File: src/rtl/led_pwm_pkg.sv
// led_pwm_pkg: shared register map, blink-control fields and PWM counter width
package led_pwm_pkg;
  localparam int PWM_W = 8;
  localparam logic [7:0] BRIGHT_OFS = 8'd0;
  localparam logic [7:0] BLINK_OFS = 8'd1;
  localparam logic [7:0] MASK_LO_OFS = 8'd2;
  localparam logic [7:0] MASK_HI_OFS = 8'd3;
  localparam logic [7:0] NUM_REGS = 8'd4;
  localparam int BLINK_EN_BIT = 7;
  localparam int BLINK_HALF_MSB = 6;
  localparam logic [7:0] BRIGHT_RST = 8'hFF;
endpackage

File: src/rtl/led_pwm_timebase.sv
// led_pwm_timebase: prescaler and 8-bit PWM counter with frame strobe
// CLK/RESET: clock, sync active-high reset; pwm_cnt: current PWM level;
// frame: high for the single tick cycle where pwm_cnt wraps 255->0
module led_pwm_timebase
  import led_pwm_pkg::*;
#(
  parameter int PRESCALE_DIV = 100
) (
  input  logic             CLK,
  input  logic             RESET,
  output logic [PWM_W-1:0] pwm_cnt,
  output logic             frame
);
  localparam int PW = $clog2(PRESCALE_DIV);
  logic [PW-1:0] presc_q, presc_d;
  logic [PWM_W-1:0] pwm_q, pwm_d;
  logic tick;
  always_comb begin
    tick = presc_q == PW'(PRESCALE_DIV - 1);
    frame = tick & (pwm_q == '1);
    presc_d = tick ? '0 : presc_q + 1'b1;
    pwm_d = tick ? pwm_q + 1'b1 : pwm_q;
  end
  always_ff @(posedge CLK) begin
    if (RESET) begin
      presc_q <= '0;
      pwm_q <= '0;
    end else begin
      presc_q <= presc_d;
      pwm_q <= pwm_d;
    end
  end
  assign pwm_cnt = pwm_q;
endmodule

File: src/rtl/led_pwm_driver.sv
// led_pwm_driver: frame-synchronous PWM brightness and per-LED blink for 16 LEDs
// CLK/RESET: clock, sync active-high reset
// BUS_ADDR/BUS_DATA/BUS_WE: write-only register bus (BRIGHT, BLINK_CTRL, MASK_LO, MASK_HI)
// LED_PATTERN: pattern in; LED_OUT: registered pin drive; FRAME_SYNC: pulse after each frame boundary
module led_pwm_driver
  import led_pwm_pkg::*;
#(
  parameter logic [7:0] BASE_ADDR = 8'hC2,
  parameter int PRESCALE_DIV = 100,
  parameter int BLINK_UNIT = 64
) (
  input  logic        CLK,
  input  logic        RESET,
  input  logic [7:0]  BUS_ADDR,
  input  logic [7:0]  BUS_DATA,
  input  logic        BUS_WE,
  input  logic [15:0] LED_PATTERN,
  output logic [15:0] LED_OUT,
  output logic        FRAME_SYNC
);
  localparam int CW = $clog2(128 * BLINK_UNIT);
  logic [PWM_W-1:0] pwm_cnt;
  logic frame;
  led_pwm_timebase #(.PRESCALE_DIV(PRESCALE_DIV)) u_timebase (
    .CLK(CLK),
    .RESET(RESET),
    .pwm_cnt(pwm_cnt),
    .frame(frame)
  );
  logic [7:0] ofs;
  logic wr, en, blink_hold, blink_last, pwm_on;
  logic [6:0] half;
  logic [7:0] stg_bright_q, stg_bright_d, stg_blink_q, stg_blink_d;
  logic [15:0] stg_mask_q, stg_mask_d;
  logic [7:0] bright_q, bright_d, blink_q, blink_d;
  logic [15:0] mask_q, mask_d, pattern_q, pattern_d, led_q, led_d;
  logic [CW-1:0] blink_cnt_q, blink_cnt_d;
  logic phase_q, phase_d, fs_q, fs_d;
  always_comb begin
    ofs = BUS_ADDR - BASE_ADDR;
    wr = BUS_WE & (ofs < NUM_REGS);
    stg_bright_d = (wr && ofs == BRIGHT_OFS) ? BUS_DATA : stg_bright_q;
    stg_blink_d = (wr && ofs == BLINK_OFS) ? BUS_DATA : stg_blink_q;
    stg_mask_d = {(wr && ofs == MASK_HI_OFS) ? BUS_DATA : stg_mask_q[15:8],
                  (wr && ofs == MASK_LO_OFS) ? BUS_DATA : stg_mask_q[7:0]};
    // active copies take the staging value as it stood before this cycle's write
    bright_d = frame ? stg_bright_q : bright_q;
    blink_d = frame ? stg_blink_q : blink_q;
    mask_d = frame ? stg_mask_q : mask_q;
    pattern_d = frame ? LED_PATTERN : pattern_q;
    en = blink_q[BLINK_EN_BIT];
    half = blink_q[BLINK_HALF_MSB:0];
    blink_hold = !en || half == 7'd0;
    blink_last = int'(blink_cnt_q) == int'(half) * BLINK_UNIT - 1;
    blink_cnt_d = blink_hold ? '0 : frame ? (blink_last ? '0 : blink_cnt_q + 1'b1) : blink_cnt_q;
    phase_d = blink_hold ? 1'b0 : (frame && blink_last) ? ~phase_q : phase_q;
    pwm_on = bright_q == 8'hFF || pwm_cnt < bright_q;
    led_d = pattern_q & {16{pwm_on}} & ~(mask_q & {16{en & phase_q}});
    fs_d = frame;
  end
  always_ff @(posedge CLK) begin
    if (RESET) begin
      stg_bright_q <= BRIGHT_RST;
      stg_blink_q <= '0;
      stg_mask_q <= '0;
      bright_q <= BRIGHT_RST;
      blink_q <= '0;
      mask_q <= '0;
      pattern_q <= '0;
      blink_cnt_q <= '0;
      phase_q <= 1'b0;
      led_q <= '0;
      fs_q <= 1'b0;
    end else begin
      stg_bright_q <= stg_bright_d;
      stg_blink_q <= stg_blink_d;
      stg_mask_q <= stg_mask_d;
      bright_q <= bright_d;
      blink_q <= blink_d;
      mask_q <= mask_d;
      pattern_q <= pattern_d;
      blink_cnt_q <= blink_cnt_d;
      phase_q <= phase_d;
      led_q <= led_d;
      fs_q <= fs_d;
    end
  end
  assign LED_OUT = led_q;
  assign FRAME_SYNC = fs_q;
endmodule

File: config.mk
export PLATFORM = ihp-sg13g2
export DESIGN_NAME = led_pwm_driver
export DESIGN_NICKNAME = d
export VERILOG_FILES = /design/src/rtl/led_pwm_pkg.sv /design/src/rtl/led_pwm_timebase.sv /design/src/rtl/led_pwm_driver.sv
export SDC_FILE = /design/constraint.sdc
export NUM_CORES = 1
export LEC_CHECK = 0
export BUFFER_PORTS_ARGS = -buffer_cell sg13g2_buf_4
export CAP_MARGIN = 40
export CORE_ASPECT_RATIO = 2
export CORE_MARGIN = 25
export CORE_UTILIZATION = 64
export CTS_BUF_LIST = sg13g2_buf_8 sg13g2_buf_16
export DETAILED_ROUTE_END_ITERATION = 16
export PLACE_DENSITY = 0.88
export SETUP_SLACK_MARGIN = 0.02
export SYNTH_ARGS = -nofsm -noshare
export SYNTH_HDL_FRONTEND = slang
export SYNTH_SLANG_ARGS = --single-unit
File: constraint.sdc
create_clock -name CLK -period 3.9 [get_ports CLK]
set_input_delay 0.78 -clock CLK [delete_from_list [all_inputs] [get_ports CLK]]
set_output_delay 0.78 -clock CLK [all_outputs]
set_load 0.01 [all_outputs]
## Yosys cells after proc, flatten, opt, wreduce, memory -nomap -nowiden

Cells that the tools add are included.
Widths: inputs -> output; s select.

- Register bits after elaboration: 126
- Input bits: 35
- Output and inout port bits: 17
- Logic and storage cells: 49

- Add/subtract/negate cells: 5
- $lt $le $gt $ge: 2
- Equality and inequality tests: 7
- Mux-type cells: 1
- Bitwise logic cells: 8
- Reduce and logical (&&, ||, !) cells: 12

Operator list:

| kind | number |
|---|---|
| $and 16x16->16 | 3 |
| $eq 8x2->1 const B | 2 |
| $eq 8x8->1 const B | 2 |
| $not 16->16 | 1 |
| $eq 14x14->1 | 1 |
| $sub 13x1->14 const B | 1 |
| $add 13x1->13 const B | 1 |
| $mux 13 | 1 |
| $add 8x1->8 const B | 1 |
| $eq 8x1->1 const B | 1 |
| $logic_not 8->1 | 1 |
| $lt 8x3->1 const B | 1 |
| $lt 8x8->1 | 1 |
| $sub 8x8->8 const B | 1 |
| $add 7x1->7 const B | 1 |
| $eq 7x7->1 const B | 1 |
| $logic_not 7->1 | 1 |
| $logic_and 1x1->1 | 5 |
| $reduce_or 2->1 | 2 |
| $and 1x1->1 | 3 |
| $logic_or 1x1->1 | 2 |
| $logic_not 1->1 | 1 |
| $not 1->1 | 1 |

## Depth between registers and ports, before layout

Gate-level depths: netlist (run 1).

- Word-level depth: 4
- Gate-level depth with buffers: 9
- Gate-level depth less buffers: 6

## Modules after synthesis

Synthesis (run 1) repeated with hierarchy kept, for this count alone.

- Cells, all modules: 612
- Area total of the unflattened synthesis: 10,879.1 um^2

Modules (own cells, without submodules):

| module | times used | cells each | area each (um^2) | seq. area each (um^2) |
|---|---|---|---|---|
| led_pwm_driver | 1 | 536 | 9,527.4 | 5,437.8 |
| led_pwm_timebase | 1 | 76 | 1,351.7 | 734.8 |

## Least setup slack after synthesis (run 1)

OpenSTA, ideal clock, no wires.

- Path type: input to register
- From: input BUS_ADDR[5]
- To: register stg_mask_q[0]
- Setup time: 0.124 ns
- Arrival: 1.583 ns
- Data required time: 3.776 ns
- Setup slack: 2.192 ns
- Stages on the path: 7
- Path buffers: 1
- Cells stage by stage: inv_1 nand4_1 nor4_1 nand3_1 buf_1 mux2_1 nor2b_1

- Cells in the longest elaborated chain, start to end: 4
- Elaborated cells on any way between the ends: 5
- Classes of those cells: add/sub (1); order compare (1); eq/ne (1); bitwise (1); reduce/logical (1)

RTL lines:

| element | RTL line | RTL |
|---|---|---|
| from (decl) | led_pwm_driver.sv:14 | `input logic [7:0] BUS_ADDR,` |
| $sub 8x8->8 * | led_pwm_driver.sv:40 | `ofs = BUS_ADDR - BASE_ADDR;` |
| $lt 8x3->1 | led_pwm_driver.sv:41 | `wr = BUS_WE & (ofs < NUM_REGS);` |
| $and 1x1->1 | led_pwm_driver.sv:41 |  |
| $logic_and 1x1->1 * | led_pwm_driver.sv:45 | `(wr && ofs == MASK_LO_OFS) ? BUS_DATA : stg_mask_q[7:0]};` |
| to (signal assigned) | led_pwm_driver.sv:77 | `stg_mask_q <= stg_mask_d;` |
| to (decl) | led_pwm_driver.sv:34 | `logic [15:0] stg_mask_q, stg_mask_d;` |

Every way passes the cells marked *; elsewhere a longest branch is shown, timed or not.
A chain may end at the register's enable or synchronous reset.

## Worst setup path after layout (run 1)

- From: register u_timebase.pwm_q[2] (netlist: u_timebase.pwm_cnt[2])
- To: register mask_q[12]

- Cells in the longest elaborated chain, start to end: 2

RTL lines:

| element | RTL line | RTL |
|---|---|---|
| from (decl) | led_pwm_timebase.sv:16 | `logic [PWM_W-1:0] pwm_q, pwm_d;` |
| from (signal assigned) | led_pwm_timebase.sv:30 | `pwm_q <= pwm_d;` |
| $eq 8x8->1 | led_pwm_timebase.sv:20 | `frame = tick & (pwm_q == '1);` |
| $and 1x1->1 | led_pwm_timebase.sv:20 |  |
| to (signal assigned) | led_pwm_driver.sv:80 | `mask_q <= mask_d;` |
| to (decl) | led_pwm_driver.sv:36 | `logic [15:0] mask_q, mask_d, pattern_q, pattern_d, led_q, led_d;` |

Every way passes these cells.

==> results.md, run 1 <==
- Max-slew headroom: 82.5%
- Pre-CTS WS: 1.82 ns
- Final Setup Violations: 0
- Vias in the first global route: 4808
- Total power: 3.49 mW
- Setup TNS: 0 ns
- Critical path launch point type: flop
- Worst vdd ir: 2.11 mV
- Avg WL per Cell: 25.6 um
- Min-delay worst type: flop to flop
- Critical path class: flop to flop
- Die Ht: 234 um
- Failing checks: max-fanout violations
- Critical path capture point type: flop
- DP Wirelength: 14.6 mm
- Register bit total from synthesis: 126
- Port Buffer Count: 51
- N_taps: 0
- Post-route ant nets: 0
- Seq/Total Area, Yosys: 56.8%
- Arr. time, crit path: 2.25 ns
- Hold WS: 0.284 ns
- CTS Sinks: 126
- Post-CTS setup buffer count: 0
- Hold Violations, Final: 0
- Fin area: 13800 um^2
- Cell Area, Placed: 12300 um^2
- Cts repair resizes: 0
- Mapped cell area: 10900 um^2
- Core area: 16500 um^2
- Max Root-Sink Buffers: 3
- Num ports: 52
- Hold-fix buffers at CTS: 0
- Crit path required time: 4.12 ns
- DR vias/cell: 5.81
- Row count: 48
- Max-fanout violation count: 1
- Fillers: 550
- CTS Buf Count: 49
- Synth unique cells: 35
- NumNets Final: 872
- Leakage dissipation: 283 nW
- DRC: 0
- Global placer's final weighted congestion: 0.526
- Ys Warns: 1
- Vias: 4859
- CTS tree: done
- Fmax: 0.493 GHz
- Avg Cell Area, Syn: 17.8 um^2
- Initial Util: 65.6%
- Tcrit/Tclk final: 52.0%
- Root Driver: buf_8
- CP max FO: 8
- Clk_skew: 0.0111 ns
- Max-cap viol count: 0
- First-pass GRT wire length: 33.5 mm
- RSZ-0062 raised after global routing: false
- Diodes inserted: 0
- Cells after Synth: 610
- CTS clk-pin slew, worst paths: 0.02 ns
- Synthesis-to-layout area growth: 27.1%
- Share of post-route cells with drive strength above 1: 13.7%
- Initial antenna violation count: 0
- Drt pass-1 iters: 5
- # H-tree levels: 5
- Worst-Skew Late Latency: 0.37 ns
- Run status: complete, but fails checks
- Total track usage: 9.22%
- Max-slew violations: 0
- Pin count of the biggest net entering global routing: 17
- Die width: 142 um
- PnR worst setup slack: 1.87 ns
- Slew @ Worst Pin: 0.438 ns
- DIE AREA: 33300 um^2
- Total Routed Length: 21.5 mm
- Power Density: 253 nW/um^2
- Gr ovfl total: 0
- DRT iter0 DRCs: 350
- Post-route minimum period: 2.03 ns
-- path summary, 6_finish.rpt --
kind | startpoint | end | slack [ns] | cells after the start
worst max-delay path | u_timebase.pwm_cnt[2]$_SDFFE_PP0P_ | mask_q[12]$_SDFFE_PP0P_ | 1.87 | 8
worst min register to register | pattern_q[4]$_SDFFE_PP0P_ | LED_OUT[4]$_SDFF_PP0_ | 0.28 | 2
worst min-delay path | pattern_q[4]$_SDFFE_PP0P_ | LED_OUT[4]$_SDFF_PP0_ | 0.28 | 2
worst max register to register | u_timebase.pwm_cnt[2]$_SDFFE_PP0P_ | mask_q[12]$_SDFFE_PP0P_ | 1.87 | 8
-- synth_stat cells --
master	number	area [um^2]
dfrbpq_1	126	6170
nand2_1	104	755
a21oi_1	60	544
nor2_1	53	385
inv_1	32	174
nand2b_1	25	227
o21ai_1	22	200
xnor2_1	21	305
buf_1	20	145
mux2_1	20	363
or2_1	20	181
nor2b_1	17	154
xor2_1	11	160
nand3_1	9	81.6
buf_2	8	72.6
nor3_1	8	72.6
buf_8	7	165
mux2_2	7	140
nand4_1	7	76.2
nor4_1	7	76.2
and2_1	3	27.2
nand2_2	3	32.7
or4_1	3	43.5
a221oi_1	2	29.0
buf_16	2	90.7
buf_4	2	29.0
nor3_2	2	32.7
nor4_2	2	43.5
a21o_1	1	12.7
a22oi_1	1	10.8
and3_1	1	12.7
and4_1	1	14.5
nand3b_1	1	12.7
or2_2	1	10.9
tiehi	1	7.26
-- routing by layer --
metal | part of all wire [%] | wire length [um] | up-vias | GRT usage, %
Metal3 | 33 | 7050 | 226 | 10.7
Metal1 | - | - | 2418 | -
Metal4 | 6.8 | 1470 | 5 | 0.472
Metal5 | 0.14 | 30 | - | 0
Metal2 | 60 | 12900 | 2210 | 27.7
-- metrics by stage --
stage               cells  util [%]
CTS                   837      83.4
floorplan             735         -
detailed placement    786      74.3
global route          837      83.4
global placement      786      74.3
finish                837      83.4
-- cells in the final DEF (no fill, tap or decap), drive strengths merged, types with 2 or more instances in the layout --
master	n
buf	139
dfrbpq	126
tiehi	126
nand2	107
a21oi	60
nor2	53
inv	34
mux2	27
nand2b	25
o21ai	22
xnor2	21
or2	21
nor2b	17
xor2	11
nor3	10
nand3	9
nor4	9
nand4	7
or4	3
and2	3
a221oi	2
-- registers in the layout, indices dropped and copies added, names as in the netlist, 13 cells and up --
register,cells
mask_q,16
stg_mask_q,16
LED_OUT,16
pattern_q,16
blink_cnt_q,13
-- report_power, final --
group | switching (mW) | internal, mW
Combinational | 0.0383 | 0.0218
Clock | 0.483 | 1.21
Sequential | 0.00185 | 1.73
Total | 0.524 | 2.97
-- worst max-delay path, cell delays in order, from the launching register on --
cell and delay [ns]:
dfrbpq_1 0.22, nand4_1 0.25, nor4_2 0.30, and2_1 0.28, buf_1 0.16, buf_1 0.21
buf_1 0.25, nand2_2 0.10, a21oi_1 0.11
-- kinds of logic after synthesis --
family                 Yosys count  synth area share (%)
AND/OR/NAND/NOR                267                  20.6
flip-flops                     126                  56.8
AO/OA/AOI/OAI                   86                  7.33
buffers and inverters           71                  6.23
XOR/XNOR                        32                  4.28
multiplexers                    27                  4.63
other                            1                0.0668
-- final cells by class --
class                   count  area, um^2  share of cell area [%]
multi-input cells         412        4000                    29.0
inverters                  32         174                    1.26
clock buffers              49        1500                    10.9
flip-flops and latches    126        6170                    44.7
clock inverters             2        10.9                  0.0789
tie cells                 126         914                    6.63
repair buffers             90        1020                    7.41
(Power assumes the default switching activity.)
==> inputs of run 2 (changes only) <==
--- a/config.mk
+++ b/config.mk
@@ -9,10 +9,10 @@
 export CAP_MARGIN = 40
 export CORE_ASPECT_RATIO = 2
 export CORE_MARGIN = 25
-export CORE_UTILIZATION = 64
+export CORE_UTILIZATION = 59
 export CTS_BUF_LIST = sg13g2_buf_8 sg13g2_buf_16
 export DETAILED_ROUTE_END_ITERATION = 16
-export PLACE_DENSITY = 0.88
+export PLACE_DENSITY = 0.82
 export SETUP_SLACK_MARGIN = 0.02
 export SYNTH_ARGS = -nofsm -noshare
 export SYNTH_HDL_FRONTEND = slang
==> constraint.sdc (replaced) <==
create_clock -name CLK -period 2.1 [get_ports CLK]
set_input_delay 0.42 -clock CLK [delete_from_list [all_inputs] [get_ports CLK]]
set_output_delay 0.42 -clock CLK [all_outputs]
set_load 0.01 [all_outputs]
==> run 2 against run 1 <==
  * The run still ends with max-fanout violations unresolved
  * Via count shrank 4.2%
  * Register-to-register slack lost 1.4 ns
  * Critical path depth decreased by 2
  * Maximum frequency rose by 28%
  * First-iteration DRC count down 12%
  * Design area up 0.22%
  * Clock skew decreased by 0.0044 ns
  * Count of clock-buffer cells in the layout is the same
  * Global-route usage shrank 1.1 points
==> results.md, run 2 (same netlist as run 1, synthesis figures left out) <==
- Run status: complete, but fails checks
- Failing checks: max-fanout violations
- Post-route insts no fill: 840
- Worst vdd ir: 6.16 mV
- Fmax: 0.630 GHz
- FF/Latch Area: 6170 um^2
- Min-delay worst type: input port to flop
- Hold WS: 0.230 ns
- Power Density: 467 nW/um^2
- Total Routed Length: 20.1 mm
- RSZ-0062 raised after global routing: false
- Share of post-route cells with drive strength above 1: 13.9%
- Max-slew violations: 0
- DRT iter0 DRCs: 307
- Critical path launch point type: flop
- Routed length on Metal3: 6.45 mm
- Synthesis-to-layout area growth: 27.4%
- Drt pass-1 iters: 4
- DIE AREA: 35300 um^2
- CTS Buf Count: 49
- Core area: 18000 um^2
- Fillers: 715
- CTS Sinks: 126
- Hold-fix buffers at CTS: 0
- Slew @ Worst Pin: 0.388 ns
- CP max FO: 7
- Crit-path cells: nor4_1 > mux2_1 > mux2_1 > nor4_1 > or2_1 > nor2_1
- Root Driver: buf_8
- Max-slew headroom: 84.5%
- Initial antenna violation count: 0
- Metal2 Wirelength: 12.6 mm
- Cts repair resizes: 0
- Commonest non-fill, non-tap cells in the layout: dfrbpq_1, tiehi, nand2_1, a21oi_1, nor2_1
- Leakage dissipation: 362 nW
- Post-CTS setup buffer count: 0
- N_taps: 0
- DRC: 0
- Gr ovfl total: 0
- Num ports: 52
- Row count: 50
- NumNets Final: 875
- Cell with the largest stage delay on the worst path: nor4_1
- Post-route ant nets: 0
- Die width: 146 um
- Vias in the first global route: 4671
- Clk_skew: 0.00672 ns
- Worst-Skew Late Latency: 0.37 ns
- Metal4 WL post-DR: 1.04 mm
- Critical path class: flop to flop
- Final Setup Violations: 0
- CTS clk-pin slew, worst paths: 0.02 ns
- Total power: 6.46 mW
- CTS tree: done
- Initial Util: 60.5%
- Hold Violations, Final: 0
- Max-fanout violation count: 1
- Pin count of the biggest net entering global routing: 17
- Critical path capture point type: flop
- Max layer used: Metal4
- Die Ht: 242 um
- Crit-path max cell delay: 0.37 ns
- Max-cap viol count: 0
- Crit path required time: 2.34 ns
- Post-route minimum period: 1.59 ns
- DP Wirelength: 14.6 mm
- Tcrit/Tclk final: 75.6%
- Setup TNS: 0 ns
- DR vias/cell: 5.54
- Total track usage: 8.13%
- Port Buffer Count: 51
- Global placer's final weighted congestion: 0.520
- Max Root-Sink Buffers: 3
- Dpl cells: 789
- Area occupied by multi-input gates: 4000 um^2
- First-pass GRT wire length: 31.7 mm
- Diodes inserted: 0
- Vias: 4657
- Avg WL per Cell: 23.9 um
- Arr. time, crit path: 1.83 ns
- Reg2Reg Setup Slack: 0.51 ns
- # H-tree levels: 5
## run 2: cell types whose count changed in the layout (fill, tap and decap cells not counted), sizes merged
cell | before | now
buf | 139 | 142
## run 2: power by group
part | internal, mW | switching (mW) | total, mW
clock | 2.26 | 0.880 | 3.14
sequential | 3.22 | 0.00344 | 3.22
combinational | 0.0399 | 0.0672 | 0.107
total | 5.51 | 0.951 | 6.46
## run 2: final cells by class
class / count / area share [%]
flip-flops and latches: 126 / 44.6
inverters: 32 / 1.26
tie cells: 126 / 6.61
repair buffers: 93 / 7.62
clock buffers: 49 / 10.9
multi-input cells: 412 / 28.9
clock inverters: 2 / 0.0787
## run 2: path summary, 6_finish.rpt
check | start | end | depth (start not counted)
max reg2reg | blink_q[1]$_SDFFE_PP0P_ | blink_cnt_q[6]$_SDFFE_PP0P_ | 6
max | blink_q[1]$_SDFFE_PP0P_ | blink_cnt_q[6]$_SDFFE_PP0P_ | 6
min reg2reg | pattern_q[14]$_SDFFE_PP0P_ | LED_OUT[14]$_SDFF_PP0_ | 2
min | LED_PATTERN[7] | pattern_q[7]$_SDFFE_PP0P_ | 3
## run 2: critical path, delay by kind of cell, from the launching register on
kind | cells | cell delay, ns
and+or+nand+nor | 4 | 0.88
DFF | 1 | 0.22
muxes | 2 | 0.36
## run 2: layer usage
metal	global-route usage (%)	up-vias
Metal4	0.719	0
Metal1	-	2425
Metal2	24.8	2090
Metal5	0	-
Metal3	9.10	142
## run 2: metrics by stage
stage	instance area, um^2	setup slack, ns	util (%)
2_1_floorplan	11800	0.752	-
3_3_place_gp	12300	0.560	68.6
3_5_place_dp	12300	0.482	68.6
4_1_cts	13800	0.530	77.0
5_1_grt	13800	0.396	77.0
6_report	13800	0.512	77.0
==> inputs of run 3 (changes only) <==
==> constraint.sdc (replaced) <==
create_clock -name CLK -period 1.5 [get_ports CLK]
set_input_delay 0.3 -clock CLK [delete_from_list [all_inputs] [get_ports CLK]]
set_output_delay 0.3 -clock CLK [all_outputs]
set_load 0.01 [all_outputs]
==> run 3 against run 2 <==
  * The flow still finishes with violations (max-fanout violations)
  * Power up 40%
  * Clock power grew 40%
  * Clock skew rose by 0.0018 ns
  * Largest power group unchanged
==> results.md, run 3 (same netlist as run 1, synthesis figures left out) <==
- Min-delay worst type: input port to flop
- DRC: 0
- DRT iter0 DRCs: 309
- Avg WL per Cell: 23.5 um
- Final Setup Violations: 0
- Setup TNS: 0 ns
- Crit path required time: 1.73 ns
- Clk_skew: 0.00855 ns
- CTS Sinks: 126
- Vias: 4804
- Commonest non-fill, non-tap cell in the layout: tiehi
- Crit-path max cell delay: 0.27 ns
- Synthesis-to-layout area growth: 29.6%
- Critical path class: flop to flop
- NumNets Final: 897
- Internal power: 7.72 mW
- Slew @ Worst Pin: 0.327 ns
- Post-route minimum period: 1.40 ns
- Post-route core utilization: 78.4%
- Max-cap viol count: 0
- Total Routed Length: 20.3 mm
- Buf/Inv on CP: 1
- Global placer's final weighted congestion: 0.526
- Initial Util: 60.5%
- Diodes inserted: 0
- Gr ovfl total: 0
- First-pass GRT wire length: 32.2 mm
- Worst vdd ir: 7.51 mV
- Pin count of the biggest net entering global routing: 17
- DP Wirelength: 14.8 mm
- Max-fanout violation count: 1
- Die Ht: 242 um
- Crit-path cells: or4_1 > nor4_1 > nor3_1 > nor4_1 > buf_1 > xnor2_1 > nor2_1
- Cell with the largest stage delay on the worst path: or4_1
- RSZ-0062 raised after global routing: false
- Failing checks: max-fanout violations
- DR vias/cell: 5.57
- Sequential power share: 49.7%
- Fmax: 0.712 GHz
- Initial antenna violation count: 0
- CTS clk-pin slew, worst paths: 0.02 ns
- Max-slew violations: 0
- DIE AREA: 35300 um^2
- Comb pwr share: 1.7%
- Arr. time, crit path: 1.63 ns
- Leakage dissipation: 347 nW
- Die width: 146 um
- Tcrit/Tclk final: 93.6%
- Share of post-route cells with drive strength above 1: 15.9%
- Row count: 50
- Hold Violations, Final: 0
- Worst path top cell family by delay: simple AND/OR/NAND/NOR gates
- Vias in the first global route: 4738
- PnR worst setup slack: 0.0962 ns
- Max Root-Sink Buffers: 3
- CTS Buf Count: 49
- Drt pass-1 iters: 4
- Pre-CTS WS: 0.0815 ns
- Total track usage: 8.11%
- Hold-fix buffers at CTS: 0
- N_taps: 0
- Power Density: 644 nW/um^2
- Root Driver: buf_8
- Post-route ant nets: 0
- Core area: 18000 um^2
- Port Buffer Count: 51
- Switch Pwr: 1.34 mW
- Critical path capture point type: flop
- Clk network pwr share: 48.6%
- Num ports: 52
- Worst-Skew Late Latency: 0.36 ns
- Run status: complete, but fails checks
- Switching part of the total: 14.8%
- # H-tree levels: 5
- Commonest non-fill, non-tap cells in the layout: tiehi, dfrbpq_1, nand2_1, a21oi_1, buf_4
- Max-slew headroom: 87.0%
- CP most frequent cell: nor4_1
- Critical path launch point type: flop
- CTS tree: done
- CP max FO: 6
-- run 3: worst register-to-register path, stage by stage, from the launching register on --
cell,delay (ns)
dfrbpq_1,0.23
or4_1,0.27
nor4_1,0.25
nor3_1,0.09
nor4_1,0.19
buf_1,0.12
xnor2_1,0.06
nor2_1,0.06
-- run 3: repair_timing --
action                                  CTS  global route
setup buffers                             0             3
endpoints found under the setup margin    0            31
resized for setup                         0             9
-- run 3: area by class of cell --
cell class                      count  area (um^2)
Timing Repair Buffer              115         1280
Clock buffer                       49         1500
Tie cell                          126          914
Clock inverter                      2         10.9
Sequential cell                   126         6170
Fill cell                         704         3880
Multi-Input combinational cell    412         4020
Inverter                           32          174
-- run 3: worst paths after layout --
kind	depth (start not counted)	slack (ns)	start	to
setup / recovery	7	0.1	blink_q[0]$_SDFFE_PP0P_	phase_q$_SDFFE_PP0P_
hold / removal	3	0.12	LED_PATTERN[4]	pattern_q[4]$_SDFFE_PP0P_
setup reg to reg	7	0.1	blink_q[0]$_SDFFE_PP0P_	phase_q$_SDFFE_PP0P_
hold reg to reg	2	0.28	pattern_q[8]$_SDFFE_PP0P_	LED_OUT[8]$_SDFF_PP0_
-- run 3: metrics by stage --
stage	total power, mW	cell area [um^2]	instances	hold WS (ns)
after global routing	9.27	14100	862	0.0841
after detailed placement	4.68	12500	808	0.265
after floorplan	4.61	11800	735	0.256
final	9.06	14100	862	0.115
after CTS	9.08	14000	859	0.0882
after global placement	4.68	12500	808	0.264
-- run 3: power by group through the flow --
stage	clock, mW	sequential (mW)	combinational, mW
final	4.40	4.51	0.154
after global routing	4.59	4.50	0.173
after CTS	4.43	4.50	0.145
after detailed placement	0	4.54	0.144
after global placement	0	4.54	0.142
after floorplan	0	4.54	0.0719
-- run 3: routing by layer --
metal   track usage, %  wire, um
Metal3            9.25      6600
Metal4           0.340      1060
Metal5               0         0
Metal2            24.9     12600
